File: config.mk
export PLATFORM = asap7
export DESIGN_NAME = multicycle_ctrl
export DESIGN_NICKNAME = d
export VERILOG_FILES = /design/src/rtl/multicycle_ctrl.sv
export SDC_FILE = /design/constraint.sdc
export NUM_CORES = 1
export LEC_CHECK = 0
export BUFFER_PORTS_ARGS = -buffer_cell BUFx4_ASAP7_75t_R
export CORE_MARGIN = 1.2
export CORE_UTILIZATION = 55
export CORNER = WC
export DETAILED_ROUTE_END_ITERATION = 6
export PLACE_DENSITY = 0.82
export SYNTH_ARGS = -nofsm -noshare
export SYNTH_HDL_FRONTEND = slang
export SYNTH_SLANG_ARGS = --single-unit
File: constraint.sdc
# times in ps, capacitances in fF
create_clock -name clk -period 630 [get_ports clk]
set_input_delay 126 -clock clk [delete_from_list [all_inputs] [get_ports clk]]
set_output_delay 126 -clock clk [all_outputs]
set_load 2 [all_outputs]
File: src/rtl/multicycle_ctrl.sv
// Main control FSM for the multi-cycle RV32I core. It sequences fetch/decode/execute/memory/writeback,
// owns the shared-memory req/ready handshake, and enters a sticky FAULT on illegal opcodes or memory timeout.
module multicycle_ctrl #(
    parameter int TIMEOUT_CYCLES = 255,
    parameter int CNT_W          = 8
) (
    input  logic       clk,
    input  logic       reset_n,
    input  logic [6:0] opcode,
    input  logic [2:0] funct3,
    input  logic       zero,
    input  logic       mem_ready,
    output logic       mem_req,
    output logic       mem_we,
    output logic       ir_we,
    output logic       pc_we,
    output logic       pc_src,
    output logic       tgt_we,
    output logic [1:0] alu_src_a,
    output logic [1:0] alu_src_b,
    output logic [1:0] aluop,
    output logic       reg_we,
    output logic       mem_to_reg,
    output logic       illegal,
    output logic       fault,
    output logic [3:0] state
);

    localparam logic [6:0] OP_R      = 7'b0110011;
    localparam logic [6:0] OP_I      = 7'b0010011;
    localparam logic [6:0] OP_LOAD   = 7'b0000011;
    localparam logic [6:0] OP_STORE  = 7'b0100011;
    localparam logic [6:0] OP_BRANCH = 7'b1100011;

    localparam logic [CNT_W-1:0] TIMEOUT_VAL = CNT_W'(TIMEOUT_CYCLES);

    typedef enum logic [3:0] {
        S_RST    = 4'd0,
        S_FETCH  = 4'd1,
        S_DECODE = 4'd2,
        S_EXEC_R = 4'd3,
        S_EXEC_I = 4'd4,
        S_WB_ALU = 4'd5,
        S_ADDR   = 4'd6,
        S_MEM    = 4'd7,
        S_WB_MEM = 4'd8,
        S_BRANCH = 4'd9,
        S_FAULT  = 4'd10
    } state_t;

    state_t           state_q, state_d;
    logic [CNT_W-1:0] wait_q, wait_d;
    logic             timed_out;
    logic             is_store;

    assign timed_out = (wait_q == TIMEOUT_VAL);
    assign is_store  = (opcode == OP_STORE);
    assign state     = state_q;

    always_ff @(posedge clk or negedge reset_n) begin
        if (!reset_n) begin
            state_q <= S_RST;
            wait_q  <= '0;
        end else begin
            state_q <= state_d;
            wait_q  <= wait_d;
        end
    end

    always_comb begin
        state_d    = state_q;
        mem_req    = 1'b0;
        mem_we     = 1'b0;
        ir_we      = 1'b0;
        pc_we      = 1'b0;
        pc_src     = 1'b0;
        tgt_we     = 1'b0;
        alu_src_a  = 2'd0;
        alu_src_b  = 2'd0;
        aluop      = 2'b00;
        reg_we     = 1'b0;
        mem_to_reg = 1'b0;
        illegal    = 1'b0;
        fault      = 1'b0;

        case (state_q)
            S_RST: state_d = S_FETCH;

            S_FETCH: begin
                mem_req   = 1'b1;
                alu_src_a = 2'd0;
                alu_src_b = 2'd1;
                // PC+4 is written in the same cycle the instruction word arrives
                if (mem_ready) begin
                    ir_we   = 1'b1;
                    pc_we   = 1'b1;
                    state_d = S_DECODE;
                end else if (timed_out) begin
                    state_d = S_FAULT;
                end
            end

            S_DECODE: begin
                alu_src_a = 2'd1;
                alu_src_b = 2'd2;
                tgt_we    = 1'b1;
                case (opcode)
                    OP_R:              state_d = S_EXEC_R;
                    OP_I:              state_d = S_EXEC_I;
                    OP_LOAD, OP_STORE: state_d = S_ADDR;
                    OP_BRANCH:         state_d = S_BRANCH;
                    default: begin
                        illegal = 1'b1;
                        state_d = S_FAULT;
                    end
                endcase
            end

            S_EXEC_R: begin
                alu_src_a = 2'd2;
                alu_src_b = 2'd0;
                aluop     = 2'b10;
                state_d   = S_WB_ALU;
            end

            S_EXEC_I: begin
                alu_src_a = 2'd2;
                alu_src_b = 2'd2;
                state_d   = S_WB_ALU;
            end

            S_WB_ALU: begin
                reg_we  = 1'b1;
                state_d = S_FETCH;
            end

            S_ADDR: begin
                alu_src_a = 2'd2;
                alu_src_b = 2'd2;
                state_d   = S_MEM;
            end

            S_MEM: begin
                mem_req = 1'b1;
                mem_we  = is_store;
                if (mem_ready) begin
                    state_d = is_store ? S_FETCH : S_WB_MEM;
                end else if (timed_out) begin
                    state_d = S_FAULT;
                end
            end

            S_WB_MEM: begin
                reg_we     = 1'b1;
                mem_to_reg = 1'b1;
                state_d    = S_FETCH;
            end

            S_BRANCH: begin
                alu_src_a = 2'd2;
                alu_src_b = 2'd0;
                aluop     = 2'b01;
                pc_src    = 1'b1;
                // funct3[0] distinguishes bne from beq, so it inverts the zero flag
                if (funct3[2:1] == 2'b00) begin
                    pc_we   = zero ^ funct3[0];
                    state_d = S_FETCH;
                end else begin
                    illegal = 1'b1;
                    state_d = S_FAULT;
                end
            end

            S_FAULT: fault = 1'b1;

            default: state_d = S_FAULT;
        endcase
    end

    // Wait counter restarts on every state change and saturates at the timeout value
    always_comb begin
        wait_d = wait_q;
        if (state_d != state_q) begin
            wait_d = '0;
        end else if ((state_q == S_FETCH || state_q == S_MEM) && !mem_ready && !timed_out) begin
            wait_d = wait_q + CNT_W'(1);
        end
    end

endmodule
==> impl_metrics.toml, run 1 <==
[power]
powerDensity_mw_per_mm2 = 1280
power_leakage_nw = 332
power_w = 0.0000291
ir_worst_vdd_v = 0.00118

[sta]
grt_setup_unrepaired = "false"
period_share_pct = 92.2
fmax_mhz = 1720
worst_slew_pin_slew_ps = 178
hold_violations = 0
fin_ws_ps = 49.4
fin_tns_setup_ps = 0
finalMaxSlewViolations = 0
min_period_ps = 581
final.setup_skew_ps = 4.94
slew-limit-headroom_pct = 44.4
setup_viol = 0

[routing]
first_pass_iters = 3
vias = 1616
drt-initial-drc-count = 42
drt-wirelength-per-cell_um = 1.77
drc = 0
via_per_inst = 7.09
routed_wl_um = 403
ant_nets = 0

[cts]
postCtsSetupBuffers = 0
clk_latency_ps = 61
path_clk_slew_ps = 37
cts_made_buffers = 3
root_buffer = "BUFx2"
cts_max_level = 1
cts_tree = "built"
clock-sinks = 12
clk_path_buf_depth = 2
hold_buffers = 0
cts-resized-gates = 0

[synth]
ys_seq_elements = 12
avgSynthCellArea_um2 = 0.122
synth_commonest_cells = "12 x DFFASRHQNx1, 10 x AND5x1, 10 x AO21x1, 10 x OR3x1"
synth_ff_type = "DFFASRHQNx1"
synth.yosys.seq_area_share_pct = 24.6
yosysWarningCount = 1
synth_cells = 152
synth_top_area_cell = "DFFASRHQNx1"
netlist_area_um2 = 18.5
yosysTopAreaCellShare_pct = 24.6
synthArstFlopShare_pct = 100
ys_types = 37
netlist_top_cells_area = "DFFASRHQNx1 25%, AND5x1 6.3%, XOR2x2 6.1%"
synth.most_common_cell = "DFFASRHQNx1"

[global_routing]
grt_max_degree = 15
grt_pass1_vias = 1484
grt_use_total_pct = 7.40
globalRouteOverflowTotal = 0
grt_first_pass_wirelength_um = 667

[cells_and_area]
nets = 203
ff_latch_area_um2 = 4.55
antenna_cells = 0
fillers = 161
multi_input_area_um2 = 12.0
final_cells = 228
drive_above_1_share_pct = 41.5
finish.utilization_pct = 73.7
syn_to_final_growth_pct = 23.3

[critical_path]
arrival_ps = 455
cp-end-kind = "output port"
cp_max_fo = 13
path_class = "flop to output port"
crit_required_ps = 504
crit_path_start_kind = "flop"

[floorplanning]
start_util_pct = 59.8
die-area_um2 = 67.2
boundaryPins = 34
core_um2 = 30.9
dieHeight_um = 8.20
rows = 20
die_w_um = 8.20

[status]
status = "finished clean"

[placed_design]
io_buffer_count = 33
dp_hpwl_um = 323
gp_congestion = 0.490
dp_cells = 224
pre_cts_ws_ps = 127

[run]
maxCapViolations = 0

[min_path]
hold_class = "primary input to async pin"
cells in the final DEF, fill, tap and decap left out, drive strengths merged:
cell type  count
AND2          10
AND3           8
AND4           6
AND5          10
AO21          10
AO221          2
AO222          1
AO31           1
AO32           3
AOI21          1
AOI22          1
BUF           40
DFFASRHQN     12
INV           12
NAND2          8
NOR2           7
NOR3           2
OA21           5
OA211          2
OA222          1
OAI21          4
OR2            3
OR3           13
OR4            5
OR5            2
TIEHI         12
XOR2           7
cell families after synthesis:
family / Yosys count / synth area share (%)
AO/OA/AOI/OAI: 31 / 19.4
XOR/XNOR: 7 / 6.07
buffers and inverters: 27 / 10.3
flip-flops: 12 / 24.6
other: 1 / 0.237
AND/OR/NAND/NOR: 74 / 39.4
through the flow:
step,cell area (um^2),hold WS (ps)
6_report,22.8,63.8
4_1_cts,22.8,63.6
3_3_place_gp,22.4,135
5_1_grt,22.8,60.8
2_1_floorplan,19.0,97.8
3_5_place_dp,22.4,135
critical path, stage by stage (launching register included):
cell and delay (ps):
DFFASRHQNx1 158, INVx3 47, OR4x1 77, INVx2 31
AO32x1 41, BUFx4 37
final cells by class:
cell class | count | area share, %
Multi-Input combinational cell | 112 | 52.6
Timing Repair Buffer | 36 | 15.7
Tap cell | 40 | 5.12
Inverter | 12 | 2.56
Tie cell | 12 | 2.30
Clock buffer | 4 | 1.73
Sequential cell | 12 | 20.0
flip-flops by register name, summed over array words and instances (netlist names):
signal  flops
wait_q      8
state       4
worst paths after layout:
check	startpoint	to	slack [ps]	cells past startpoint
setup / recovery	state[2]	illegal	49	5
hold / removal	reset_n	wait_q[2]	64	1
setup reg to reg	state[3]	wait_q[5]	122	6
hold reg to reg	wait_q[6]	state[3]	136	3
max in group asynchronous	reset_n	state[1]	545	1
min in group clk	wait_q[6]	state[3]	136	3
routing by layer:
metal  wire (um)  vias up  track usage (%)
M1             -      619                -
M2           142      855             15.9
M3           197      123             14.9
M4            50       19             3.47
M5            12        0             1.77
M6             0        0                0
M7             0        -                0
power breakdown:
group | leakage, nW | switching (W) | internal [W]
sequential | 24.1 | 0 | 0.0000104
clock | 6.13 | 0.00000593 | 0.00000796
combinational | 301 | 0.00000234 | 0.00000215
Note: power is estimated with default switching activity, not from simulation.
==> run 2: changes to the inputs <==
--- a/config.mk
+++ b/config.mk
@@ -7,10 +7,11 @@
 export LEC_CHECK = 0
 export BUFFER_PORTS_ARGS = -buffer_cell BUFx4_ASAP7_75t_R
 export CORE_MARGIN = 1.2
-export CORE_UTILIZATION = 55
+export CORE_UTILIZATION = 56
 export CORNER = WC
+export CTS_BUF_LIST = BUFx8_ASAP7_75t_R
 export DETAILED_ROUTE_END_ITERATION = 6
-export PLACE_DENSITY = 0.82
+export PLACE_DENSITY = 0.83
 export SYNTH_ARGS = -nofsm -noshare
 export SYNTH_HDL_FRONTEND = slang
 export SYNTH_SLANG_ARGS = --single-unit
==> run 2 against run 1 <==
Net effect:
- core utilization is 1.7 points higher
- flip-flop and latch count unchanged
- global-route usage is 0.14 points higher
- register-to-register slack got worse by 6 ps
- design area increased by 1.3%
- largest power group unchanged
==> impl_metrics.toml, run 2 (synthesis results as in run 1) <==
[status]
status = "finished clean"

[routing]
routed-wl-m4_um = 48
drt-wirelength-per-cell_um = 1.78
routed_wl_um = 406
m3WireLength_um = 210
first_pass_iters = 3
drt-initial-drc-count = 51
ant_nets = 0
drt-m2-wl_um = 126
drc = 0
vias = 1632
via_per_inst = 7.16

[cts]
path_clk_slew_ps = 18
cts_max_level = 1
cts-resized-gates = 0
hold_buffers = 0
cts_tree = "built"
clk_path_buf_depth = 2
clk_latency_ps = 60
postCtsSetupBuffers = 0
cts_made_buffers = 3
clock-sinks = 12
root_buffer = "BUFx8"

[critical_path]
crit_required_ps = 504
cp_slowest_cell = "DFFASRHQNx1"
path_class = "flop to output port"
path_cells = "INVx3, OR4x1, INVx2, AO32x1, BUFx4"
crit_path_start_kind = "flop"
max_stage_delay_ps = 155
critPathTopFamily = "flip-flops"
arrival_ps = 456
cp-end-kind = "output port"
cp_max_fo = 13
path_buf_inv = 3

[placed_design]
dp_hpwl_um = 319
gp_congestion = 0.491
io_buffer_count = 33
pre_cts_ws_ps = 125
dp_cells = 224

[floorplanning]
boundaryPins = 34
die-area_um2 = 66.3
rows = 20
dieHeight_um = 8.15
start_util_pct = 60.4
die_w_um = 8.15
core_um2 = 30.6

[global_routing]
grt_max_degree = 18
grt_use_total_pct = 7.53
globalRouteOverflowTotal = 0
grt_first_pass_wirelength_um = 673
grt_pass1_vias = 1482

[sta]
fin_ws_ps = 47.7
hold_violations = 0
period_share_pct = 92.4
final.setup_skew_ps = 1.70
setup_viol = 0
fmax_mhz = 1720
fin_tns_setup_ps = 0
finalMaxSlewViolations = 0
worst_slew_pin_slew_ps = 174
slew-limit-headroom_pct = 45.7
grt_setup_unrepaired = "false"
min_period_ps = 582

[cells_and_area]
largest_register = "wait_q"
nets = 203
antenna_cells = 0
layout_common_cells = "33 x BUFx4, 12 x DFFASRHQNx1, 12 x TIEHIx1"
final_cells = 228
final_common_cell = "BUFx4"
fillers = 160
largest_reg_flops = 8
drive_above_1_share_pct = 41.5
syn_to_final_growth_pct = 24.9

[power]
ir_worst_vdd_v = 0.00169
powerDensity_mw_per_mm2 = 1650
power_leakage_nw = 339

[run]
maxCapViolations = 0

[min_path]
hold_class = "primary input to async pin"
run 2: changes by cell type in the layout (fill, tap and decap cells not counted):
| cell | delta |
|---|---|
| BUFx2 | -3 |
| BUFx8 | +3 |
run 2: layout make-up:
type / instances / area (um^2) / share of cell area, %
multi-input combinational: 112 / 12.0 / 51.9
sequential: 12 / 4.55 / 19.7
timing repair buffer: 36 / 3.59 / 15.5
tap: 40 / 1.17 / 5.05
clock buffer: 4 / 0.700 / 3.03
inverter: 12 / 0.583 / 2.53
tie: 12 / 0.525 / 2.27
run 2: where the power goes:
| group | leakage [nW] | total [W] | switching (W) | internal, W |
|---|---|---|---|---|
| registers | 24.1 | 0.0000105 | 0 | 0.0000105 |
| logic | 301 | 0.00000483 | 0.00000237 | 0.00000215 |
| clock network | 13.2 | 0.0000229 | 0.00000609 | 0.0000168 |
run 2: layer usage:
layer  vias to the layer above  global-route usage (%)  part of all wire, %
M2                         845                    15.2                   31
M3                         143                    15.9                   52
M1                         619                       -                    -
M5                           0                    3.44                  5.2
M4                          25                    2.07                   12
M6                           0                       0                    0
M7                           -                       0                    0
run 2: per-stage QoR:
stage,power (W),cell area [um^2],utilization [%],hold slack [ps]
floorplan,0.0000127,19.0,-,97.8
global placement,0.0000154,22.4,73.1,135
detailed placement,0.0000155,22.4,73.1,134
CTS,0.0000382,23.1,75.4,71.0
global route,0.0000393,23.1,75.4,70.8
finish,0.0000382,23.1,75.4,72.0
run 2: path summary, 6_finish.rpt:
path | to | slack (ps) | cells past startpoint | startpoint
worst max-delay path | illegal | 48 | 5 | state[2]
worst min-delay path | state[0] | 72 | 1 | reset_n
worst max register to register | wait_q[0] | 117 | 5 | state[2]
worst min register to register | state[3] | 140 | 3 | wait_q[6]
max in group asynchronous | wait_q[7] | 544 | 1 | reset_n
min in group clk | state[3] | 140 | 3 | wait_q[6]
==> run 3: changes to the inputs <==
--- a/config.mk
+++ b/config.mk
@@ -12,6 +12,7 @@
 export CTS_BUF_LIST = BUFx8_ASAP7_75t_R
 export DETAILED_ROUTE_END_ITERATION = 6
 export PLACE_DENSITY = 0.83
+export SETUP_SLACK_MARGIN = 10.0
 export SYNTH_ARGS = -nofsm -noshare
 export SYNTH_HDL_FRONTEND = slang
 export SYNTH_SLANG_ARGS = --single-unit
==> constraint.sdc (replaced) <==
# times in ps, capacitances in fF
create_clock -name clk -period 630 [get_ports clk]
set_input_delay 94.5 -clock clk [delete_from_list [all_inputs] [get_ports clk]]
set_output_delay 94.5 -clock clk [all_outputs]
set_load 2 [all_outputs]
==> run 3 against run 2 <==
Net effect:
- sequential share of layout area unchanged
- worst hold slack got worse by 32 ps
- via count up 1.3%
- critical endpoint unchanged
- core utilization unchanged
- design area unchanged
- combinational power is essentially flat
- critical path depth unchanged
- clock-buffer cell count is the same
==> impl_metrics.toml, run 3 (synthesis results as in run 1) <==
[critical_path]
max_stage_delay_ps = 144
critPathTopFamily = "flip-flops"
crit_path_start_kind = "flop"
cp-end-kind = "output port"
cp_slowest_cell = "DFFASRHQNx1"
path_cells = "BUFx2, OR4x1, INVx2, AO32x1, BUFx4"
path_class = "flop to output port"
crit_required_ps = 536
cp_max_fo = 10
path_buf_inv = 3
arrival_ps = 470

[cells_and_area]
largest_register = "wait_q"
final_cells = 228
post-route-cell-area_um2 = 23.1
final_common_cell = "BUFx4"
antenna_cells = 0
syn_to_final_growth_pct = 24.9
drive_above_1_share_pct = 41.5
largest_reg_flops = 8
fillers = 168
layout_common_cells = "33 x BUFx4, 12 x DFFASRHQNx1, 12 x TIEHIx1"
nets = 203

[floorplanning]
core_um2 = 30.6
start_util_pct = 60.4
die_w_um = 8.15
boundaryPins = 34
rows = 20
die-area_um2 = 66.3
dieHeight_um = 8.15

[routing]
first_pass_iters = 2
via_per_inst = 7.25
drt-wirelength-per-cell_um = 1.83
drt-m2-wl_um = 126
vias = 1653
routed_wl_um = 418
routed-wl-m4_um = 45
drc = 0
drt-initial-drc-count = 33
ant_nets = 0
m3WireLength_um = 220

[cts]
root_buffer = "BUFx8"
cts_made_buffers = 3
hold_buffers = 0
postCtsSetupBuffers = 0
cts_max_level = 1
clk_latency_ps = 60
path_clk_slew_ps = 18
cts-resized-gates = 0
clk_path_buf_depth = 2
cts_tree = "built"
clock-sinks = 12

[run]
maxCapViolations = 0

[placed_design]
gp_congestion = 0.508
io_buffer_count = 33
pre_cts_ws_ps = 130
place_area_um2 = 22.4
dp_cells = 224
dp_hpwl_um = 336

[global_routing]
grt_first_pass_wirelength_um = 690
grt_max_degree = 18
globalRouteOverflowTotal = 0
grt_use_total_pct = 7.71
grt_pass1_vias = 1547

[sta]
hold_violations = 0
final.setup_skew_ps = 1.44
grt_setup_unrepaired = "false"
fin_ws_ps = 66.0
hold_slack_ps = 39.6
fmax_mhz = 1770
slew-limit-headroom_pct = 48.2
finalMaxSlewViolations = 0
setup_viol = 0
worst_slew_pin_slew_ps = 166
fin_tns_setup_ps = 0
period_share_pct = 89.5
min_period_ps = 564

[min_path]
hold_class = "primary input to async pin"

[power]
ir_worst_vdd_v = 0.00192
powerDensity_mw_per_mm2 = 1650
power_leakage_nw = 339

[status]
status = "finished clean"
## run 3: cell counts in the layout (fill, tap and decap cells not counted)
Identical to the previous run, type by type.
## run 3: per-stage QoR
| stage | utilization [%] | power [W] |
|---|---|---|
| CTS | 75.4 | 0.0000382 |
| floorplan | - | 0.0000127 |
| finish | 75.4 | 0.0000382 |
| global route | 75.4 | 0.0000393 |
| global placement | 73.1 | 0.0000154 |
| detailed placement | 73.1 | 0.0000155 |
## run 3: worst paths after layout
kind,end,slack [ps],start,cells after the start
setup / recovery,illegal,66,state[1],5
hold / removal,state[2],40,reset_n,1
setup reg to reg,wait_q[2],125,state[1],6
hold reg to reg,wait_q[5],143,wait_q[5],2
max in group asynchronous,state[3],577,reset_n,1
min in group clk,state[2],117,opcode[5],4
## run 3: layout make-up
type	count	area, um^2	share of cell area (%)
tap	40	1.17	5.05
timing repair buffer	36	3.59	15.5
clock buffer	4	0.700	3.03
inverter	12	0.583	2.53
multi-input combinational	112	12.0	51.9
tie	12	0.525	2.27
sequential	12	4.55	19.7
## run 3: layer usage
layer,global-route usage (%),share of wire [%],vias to the layer above
M5,3.75,6.0,0
M2,14.7,30,878
M1,-,-,619
M3,17.4,53,131
M4,1.40,11,25
M6,0,0,0
M7,0,0,-
## run 3: report_power, final
part	internal [W]	switching [W]	total [W]
clock	0.0000168	0.00000611	0.0000229
combinational	0.00000215	0.00000238	0.00000483
sequential	0.0000105	0	0.0000105
